===== src/rtl/sync_debounce.sv =====
`default_nettype none
// ============================================================================
//  Module      : sync_debounce
//  Description : Input conditioner for raw asynchronous signals (pushbuttons,
//                switches, off-chip strobes). The input is brought into the
//                i_clk domain through a flop chain, then debounced. A change is
//                accepted only after DEBOUNCE_CYC consecutive equal
//                synchronised samples.
//  Revision    : 1.0 - initial release
// ----------------------------------------------------------------------------
//  Parameters
//    SYNC_STAGES   number of synchroniser flops (>= 2)
//    DEBOUNCE_CYC  consecutive equal samples needed to accept a change (>= 2)
//  Ports
//    i_clk    in   clock
//    i_rstn   in   asynchronous, active-low reset
//    i_async  in   raw asynchronous input
//    i_en     in   debounce enable; 0 holds o_level and aborts a pending change
//    o_level  out  debounced level (registered)
//    o_rise   out  one-cycle pulse when o_level goes 0->1 (registered)
//    o_fall   out  one-cycle pulse when o_level goes 1->0 (registered)
//    o_busy   out  1 while a candidate change is being qualified (registered)
// ============================================================================
module sync_debounce #(
    parameter int SYNC_STAGES  = 2,
    parameter int DEBOUNCE_CYC = 16
) (
    input  logic i_clk,
    input  logic i_rstn,
    input  logic i_async,
    input  logic i_en,
    output logic o_level,
    output logic o_rise,
    output logic o_fall,
    output logic o_busy
);

    // The counter only has to reach DEBOUNCE_CYC-1, so $clog2 is sufficient.
    localparam int CNT_W = (DEBOUNCE_CYC > 1) ? $clog2(DEBOUNCE_CYC) : 1;

    localparam logic [CNT_W-1:0] C_CNT_ONE  = CNT_W'(1);
    localparam logic [CNT_W-1:0] C_CNT_LAST = CNT_W'(DEBOUNCE_CYC - 1);

    typedef enum logic [1:0] {
        IDLE_LOW  = 2'd0,
        WAIT_HIGH = 2'd1,
        IDLE_HIGH = 2'd2,
        WAIT_LOW  = 2'd3
    } state_t;

    // ------------------------------------------------------------------------
    // Synchroniser. It runs every cycle regardless of i_en. Only the last stage
    // is used downstream.
    // ------------------------------------------------------------------------
    logic [SYNC_STAGES-1:0] r_sync;
    logic                   w_s;

    always_ff @(posedge i_clk or negedge i_rstn) begin
        if (!i_rstn) begin
            r_sync <= '0;
        end else begin
            r_sync <= {r_sync[SYNC_STAGES-2:0], i_async};
        end
    end

    assign w_s = r_sync[SYNC_STAGES-1];

    // ------------------------------------------------------------------------
    // Debounce FSM. All outputs are registered alongside the state.
    // o_busy is loaded with "next state is a WAIT_* state".
    // ------------------------------------------------------------------------
    state_t           r_state;
    logic [CNT_W-1:0] r_cnt;
    logic             r_level;
    logic             r_rise;
    logic             r_fall;
    logic             r_busy;

    always_ff @(posedge i_clk or negedge i_rstn) begin
        if (!i_rstn) begin
            r_state <= IDLE_LOW;
            r_cnt   <= '0;
            r_level <= 1'b0;
            r_rise  <= 1'b0;
            r_fall  <= 1'b0;
            r_busy  <= 1'b0;
        end else begin
            // Pulses last for exactly one cycle.
            r_rise <= 1'b0;
            r_fall <= 1'b0;

            if (!i_en) begin
                // Abort any qualification in progress. Fall back to the idle
                // state that matches the level already accepted. This also
                // covers the cycle in which the qualifying sample arrives.
                r_cnt  <= '0;
                r_busy <= 1'b0;
                case (r_state)
                    WAIT_HIGH: r_state <= IDLE_LOW;
                    WAIT_LOW:  r_state <= IDLE_HIGH;
                    default:   r_state <= r_state;
                endcase
            end else begin
                case (r_state)
                    IDLE_LOW: begin
                        if (w_s) begin
                            r_state <= WAIT_HIGH;
                            r_cnt   <= C_CNT_ONE;
                            r_busy  <= 1'b1;
                        end else begin
                            r_cnt   <= '0;
                            r_busy  <= 1'b0;
                        end
                    end

                    WAIT_HIGH: begin
                        if (!w_s) begin
                            // Glitch rejected: return to idle without a pulse.
                            r_state <= IDLE_LOW;
                            r_cnt   <= '0;
                            r_busy  <= 1'b0;
                        end else if (r_cnt == C_CNT_LAST) begin
                            r_state <= IDLE_HIGH;
                            r_cnt   <= '0;
                            r_level <= 1'b1;
                            r_rise  <= 1'b1;
                            r_busy  <= 1'b0;
                        end else begin
                            r_cnt   <= r_cnt + C_CNT_ONE;
                            r_busy  <= 1'b1;
                        end
                    end

                    IDLE_HIGH: begin
                        if (!w_s) begin
                            r_state <= WAIT_LOW;
                            r_cnt   <= C_CNT_ONE;
                            r_busy  <= 1'b1;
                        end else begin
                            r_cnt   <= '0;
                            r_busy  <= 1'b0;
                        end
                    end

                    WAIT_LOW: begin
                        if (w_s) begin
                            r_state <= IDLE_HIGH;
                            r_cnt   <= '0;
                            r_busy  <= 1'b0;
                        end else if (r_cnt == C_CNT_LAST) begin
                            r_state <= IDLE_LOW;
                            r_cnt   <= '0;
                            r_level <= 1'b0;
                            r_fall  <= 1'b1;
                            r_busy  <= 1'b0;
                        end else begin
                            r_cnt   <= r_cnt + C_CNT_ONE;
                            r_busy  <= 1'b1;
                        end
                    end

                    default: begin
                        r_state <= IDLE_LOW;
                        r_cnt   <= '0;
                        r_level <= 1'b0;
                        r_busy  <= 1'b0;
                    end
                endcase
            end
        end
    end

    assign o_level = r_level;
    assign o_rise  = r_rise;
    assign o_fall  = r_fall;
    assign o_busy  = r_busy;

endmodule
`default_nettype wire

===== config.mk =====
export PLATFORM = ihp-sg13g2
export DESIGN_NAME = sync_debounce
export DESIGN_NICKNAME = d
export VERILOG_FILES = /design/src/rtl/sync_debounce.sv
export SDC_FILE = /design/constraint.sdc
export NUM_CORES = 1
export LEC_CHECK = 0
export BUFFER_PORTS_ARGS = -buffer_cell sg13g2_buf_2
export CORE_AREA = 20 20 83 86
export CTS_BUF_LIST = sg13g2_buf_4 sg13g2_buf_8
export CTS_CLUSTER_DIAMETER = 30
export DETAILED_ROUTE_END_ITERATION = 10
export DIE_AREA = 0 0 103 106
export GPL_ROUTABILITY_DRIVEN = 0
export HOLD_SLACK_MARGIN = 0.15
export SYNTH_ARGS = -nofsm -noshare
export SYNTH_HDL_FRONTEND = slang
export SYNTH_SLANG_ARGS = --single-unit

===== constraint.sdc =====
create_clock -name i_clk -period 2.1 [get_ports i_clk]
set_clock_uncertainty 0.1 [all_clocks]
set_input_delay 0.315 -clock i_clk [delete_from_list [all_inputs] [get_ports i_clk]]
set_output_delay 0.315 -clock i_clk [all_outputs]
set_load 0.01 [all_outputs]

==> metrics.txt, run 1 <==
Syn-to-layout area delta 17.1%; tap cells 0; fin. max-slew vios 0; deepest clock path buffer count 2; H-tree depth 1; initial core utilization 22.8%; DR vias 306; Mapped Area 860 um2; Post-route DRC 0; max-fanout violation count 0; Reg2Reg Depth 3; Post-DRT Antenna Nets 0; Clock power frac 23.6%; setup repair after global routing missed its margin false; Die H 106 um; critical path class reg -> reg; most frequent cells in the layout 12 x dfrbpq_1, 7 x buf_2; hold violation count in the final report 0; Final Util 26.7%; WL final 1110 um; leading post-synthesis cells by cell area dfrbpq_1 68%, xnor2_1 3.4%, xor2_1 3.4%; critical path startpoint category register; r2r startpoint r_cnt[0]; largest fanout on the critical path 5; Iter 0 DRT Violations 14; Fin Setup TNS 0 ns; TritonCTS clock tree done; hold depth 2; CTS resizes 0; internal reg-to-reg setup slack 1.16 ns; HP Start o_level; number of global-route vias before repair 305; Num CTS Buffers 3; die width 103 um; # port buffers 7; HPWL Detailed 821 um; Max IR drop VDD 0.00122 V; CORE AREA 3770 um2; clk sinks 12; internal power 0.367 mW; Worst-path clk slew 0.04 ns; vias per cell 5.88; Tmin final 0.943 ns; Power Total 0.422 mW; max-cap violation count 0; Ant. Diodes 0; Skew-Pair Late Insertion Delay 0.17 ns; status finished, final reports clean; Final Setup Violations 0; top-area cell type share of the netlist area 68.4%; DIE AREA 10900 um2; largest net degree at the start of global routing 8; register area share after synthesis 68.4%; antenna violations before repair 0; Post-Syn Area per Cell 22.1 um2; Syn Nets 43; GRT Residual Overflow 0; Comb pwr share 2.7%; Worst Hold Class reg -> reg; fmax 1060 MHz; Seq cells post-synth 12; GRT Util Overall 1.71%; Synth area leader dfrbpq_1; Reg power frac 73.8%; WP data required 2.06 ns; Switch Pwr 0.0549 mW; fillers 262; Hold Path End o_level; most common cell after layout, fill and taps aside dfrbpq_1; num rows 16; Critical Path AT 0.90 ns; Reg2Reg Capture Point r_state[1]; CTS root buf buf_4; Final period util 44.9%; distinct cell type count after synthesis 17; first-pass GRT wire length 1760 um; Power Density 419 nW/um2; cells after synthesis 39; fraction of layout cells with a size suffix above 1 21.2%; synthesis warning total 1; Pleak 175 nW; Slew headroom 93.2%; Initial DRT Pass Iterations 4; Worst Setup End Kind register; DR WL/cell 21.4 um; I/O pin count 8; final net count 58; switching part of the total 13.0%; Slew @ Worst Pin 0.170 ns
[cells by family (layout without fill, tap and decap cells)]
group / Yosys count / count (layout) / share of synthesized area, %
AO/OA/AOI/OAI: 3 / 3 / 3.79
XOR/XNOR: 4 / 4 / 6.75
buffers and inverters: 3 / 16 / 1.90
flip-flops: 12 / 12 / 68.4
multiplexers: 1 / 1 / 2.11
AND/OR/NAND/NOR: 16 / 16 / 17.1
[metal layers]
| layer | part of all wire, % | global-route usage, % | vias up | routed length, um |
|---|---|---|---|---|
| Metal1 | - | - | 167 | - |
| Metal2 | 41 | 3.54 | 133 | 462 |
| Metal3 | 56 | 3.29 | 6 | 620 |
| Metal4 | 2.8 | 0 | 0 | 31 |
| Metal5 | 0 | 0 | - | 0 |
[sequential cells by signal, indices dropped and copies added (netlist names)]
signal and flops:
r_sync 2, o_fall 1, r_state 2, o_busy 1, o_rise 1, r_cnt 4
o_level 1
[cell usage after synthesis, drive strengths merged]
master   n
nand2    2
nand4    1
xnor2    2
mux2     1
xor2     2
a21o     1
and3     1
inv      3
nand3    3
and2     1
and4     1
a22oi    1
nor2b    2
dfrbpq  12
a21oi    1
nor3     2
nor2     3
[per-stage QoR]
| step | instances | setup WS, ns | hold WS, ns | cell area, um2 |
|---|---|---|---|---|
| 2_1_floorplan | 39 | 1.21 | 0.0836 | 860 |
| 3_3_place_gp | 47 | 1.09 | 0.0843 | 931 |
| 3_5_place_dp | 47 | 1.10 | 0.0842 | 931 |
| 4_1_cts | 52 | 1.15 | 0.206 | 1010 |
| 5_1_grt | 52 | 1.10 | 0.222 | 1010 |
| 6_report | 52 | 1.16 | 0.202 | 1010 |
[worst max path at each step]
stage                        start         end  slack, ns  depth (start not counted)
after floorplan               i_en  r_state[1]       1.21                          3
after detailed placement      i_en  r_state[1]       1.10                          4
final                     r_cnt[0]  r_state[1]       1.16                          3
after global routing      r_cnt[0]  r_state[1]       1.10                          3
after global placement        i_en  r_state[1]       1.09                          4
after CTS                 r_cnt[0]  r_state[1]       1.15                          3
[critical path: stages, from the launching register on]
cell and delay, ns:
dfrbpq_1 0.22, and3_2 0.19, nand3_1 0.15, mux2_1 0.17
[layout make-up]
class / count / area (um2) / share of cell area, %
sequential: 12 / 588 / 58.4
multi-input combinational: 24 / 256 / 25.4
timing repair buffer: 10 / 103 / 10.3
clock buffer: 3 / 43.5 / 4.32
inverter: 3 / 16.3 / 1.62
[timing repair]
| action | in CTS | in global routing |
|---|---|---|
| hold buffers | 2 | 0 |
| hold endpoints to repair | 2 | 0 |
| setup buffers | 0 | 0 |
| endpoints found under the setup margin | 0 | 0 |
[power groups by stage]
stage	clock network (mW)	logic, mW	registers, mW
final	0.0995	0.0112	0.312
after global routing	0.111	0.0124	0.311
after CTS	0.103	0.0114	0.311
after detailed placement	0	0.00915	0.315
after global placement	0	0.00903	0.315
after floorplan	0	0.00252	0.315
(Power assumes the default switching activity.)
==> inputs of run 2 (changes only) <==
clock period = 0.94 ns   (was 2.1 ns; I/O delays follow)
==> run 2 against run 1 <==
  * Cell count rose by 12%
  * Critical path depth grew 1
  * Design area up 6.3%
  * Total power grew 120%
  * Sequential power grew 120%
  * First-iteration DRC count grew to 2.9 times the previous value
  * Fmax up 1.3%
  * Register-to-register slack got worse by 1.1 ns
  * Largest power group unchanged
==> metrics.txt, run 2 (same netlist as run 1, synthesis figures left out) <==
initial core utilization 22.8% (unchanged); die width 103 um (unchanged); I/O pin count 8 (unchanged); status finished, final reports clean; Syn-to-layout area delta 24.5%; GRT Residual Overflow 0 (unchanged); Max IR drop VDD 0.00413 V (+240%); fraction of layout cells with a size suffix above 1 20.7% (-0.46 points); Final period util 99.0% (+54 points); Post-route DRC 0 (unchanged); internal power 0.826 mW (+120%); number of global-route vias before repair 319 (+4.6%); Area after DPL 940 um2 (+0.97%); max-fanout violation count 0 (unchanged); largest fanout on the critical path 4 (-1); pre-CTS setup slack 0.0541 ns (-1.04 ns); hold_ws 0.175 ns (-0.0270 ns); fmax 1070 MHz (+1.3%); Initial DRT Pass Iterations 4 (unchanged); CTS root buf buf_4; vias per cell 5.98 (+1.7%); Worst-path clk slew 0.04 ns (about the same); Final Util 28.4% (+1.7 points); H-tree depth 1 (unchanged); Die H 106 um (unchanged); busiest layer in global routing Metal2; WL final 1270 um (+14%); hold violation count in the final report 0 (unchanged); Skew-Pair Late Insertion Delay 0.17 ns (about the same); final net count 64 (+10%); Power Total 0.940 mW (+120%); Metal3 GRT Util 3.06% (-0.23 points); Worst Hold Class in -> reg; HP Start i_en; antenna violations before repair 0 (unchanged); CORE AREA 3770 um2 (unchanged); Worst Setup End Kind register; num rows 16 (unchanged); DR vias 347 (+13%); TritonCTS clock tree done; DIE AREA 10900 um2 (unchanged); crit-path cells and3_2 -> buf_1 -> nand4_1 -> a22oi_1; HPWL Detailed 936 um (+14%); r2r startpoint r_cnt[1]; Switch Pwr 0.114 mW (+110%); slowest CP cell dfrbpq_1; delay of the slowest critical-path stage 0.20 ns (-0.02 ns); max-cap violation count 0 (unchanged); Reg2Reg Depth 4 (+1); Pleak 174 nW (-0.60%); critical path class reg -> reg; Hold Path End o_fall; Ant. Diodes 0 (unchanged); DR WL/cell 21.8 um (+1.9%); fin. max-slew vios 0 (unchanged); Tmin final 0.931 ns (-0.0121 ns); WP data required 0.88 ns (-1.18 ns); Metal4 Use GR 0% (unchanged); biggest regs r_cnt: 4 flops, r_state: 2 flops, r_sync: 2 flops; # port buffers 7 (unchanged); switching part of the total 12.2% (-0.86 points); largest net degree at the start of global routing 8 (unchanged); Reg2Reg Capture Point o_level; Slew headroom 94.2% (+0.95 points); first-pass GRT wire length 1920 um (+9.1%); GRT Util Overall 1.72% (+0.019 points); Slew @ Worst Pin 0.146 ns (-0.0239 ns); most common cell after layout, fill and taps aside dfrbpq_1; critical path startpoint category register; Critical Path AT 0.87 ns (-0.03 ns); hold depth 4 (+2); setup slack after layout 0.00946 ns (-1.15 ns); deepest clock path buffer count 2 (unchanged); Final Setup Violations 0 (unchanged); Iter 0 DRT Violations 41 (+27); Clock power frac 22.6% (-1.0 points); Reg power frac 74.0% (+0.2 points); final instance area 1070 um2 (+6.3%); Global Route Metal2 Usage 3.95% (+0.41 points); Num CTS Buffers 3 (unchanged); Post-DRT Antenna Nets 0 (unchanged); clk sinks 12 (unchanged); most flop-heavy register r_cnt; most frequent cells in the layout 12 x dfrbpq_1, 8 x buf_2, 4 x dlygate4sd3_1, 4 x buf_1; max FFs per register 4 (unchanged); Comb pwr share 3.5% (+0.8 points); tap cells 0 (unchanged); Power Density 878 nW/um2 (+110%); internal reg-to-reg setup slack 0.009 ns (-1.15 ns)
==> run 2: repair_timing <==
item,in CTS,in global routing
hold buffers,4,1
setup buffers,0,3
setup endpoints to repair,0,4
endpoints found under the hold margin,14,6
gates resized for setup,0,0
==> run 2: per-stage QoR <==
step / std cells / TNS [ns]
CTS: 55 / 0
floorplan: 39 / 0
finish: 58 / 0
global route: 58 / -0.0733
global placement: 48 / 0
detailed placement: 48 / 0
==> run 2: per-layer routing <==
metal	routed length [um]	up-vias	part of all wire (%)
Metal1	-	183	-
Metal2	623	158	49
Metal3	630	6	50
Metal4	12	0	0.95
Metal5	0	-	0
==> run 2: worst max-delay path by stage <==
| stage | slack [ns] | from | to |
|---|---|---|---|
| after floorplan | 0.08 | r_cnt[0] | r_state[1] |
| after global placement | 0.08 | r_cnt[1] | r_state[1] |
| after detailed placement | 0.05 | r_cnt[2] | r_state[1] |
| after CTS | 0.04 | r_cnt[2] | r_state[1] |
| after global routing | -0.03 | r_cnt[1] | o_level |
| final | 0.009 | r_cnt[1] | o_level |
==> run 2: worst max-delay path, delay by kind of cell, from the launching register on <==
| family | cells | cell delay [ns] |
|---|---|---|
| DFF | 1 | 0.20 |
| and+or+nand+nor | 2 | 0.30 |
| buffers and inverters | 1 | 0.09 |
| AOI/OAI and AO/OA | 1 | 0.11 |
==> run 2: power groups by stage <==
stage | Combinational (mW) | Sequential [mW] | Clock (mW)
2_1_floorplan | 0.00563 | 0.704 | 0
3_3_place_gp | 0.0229 | 0.703 | 0
3_5_place_dp | 0.0226 | 0.703 | 0
4_1_cts | 0.0326 | 0.695 | 0.220
5_1_grt | 0.0361 | 0.696 | 0.236
6_report | 0.0326 | 0.696 | 0.212
==> run 2: final cells by class <==
class                           instances  area, um2
Fill cell                             254       2700
Sequential cell                        12        588
Multi-Input combinational cell         24        256
Timing Repair Buffer                   16        167
Clock buffer                            3       43.5
Inverter                                3       16.3
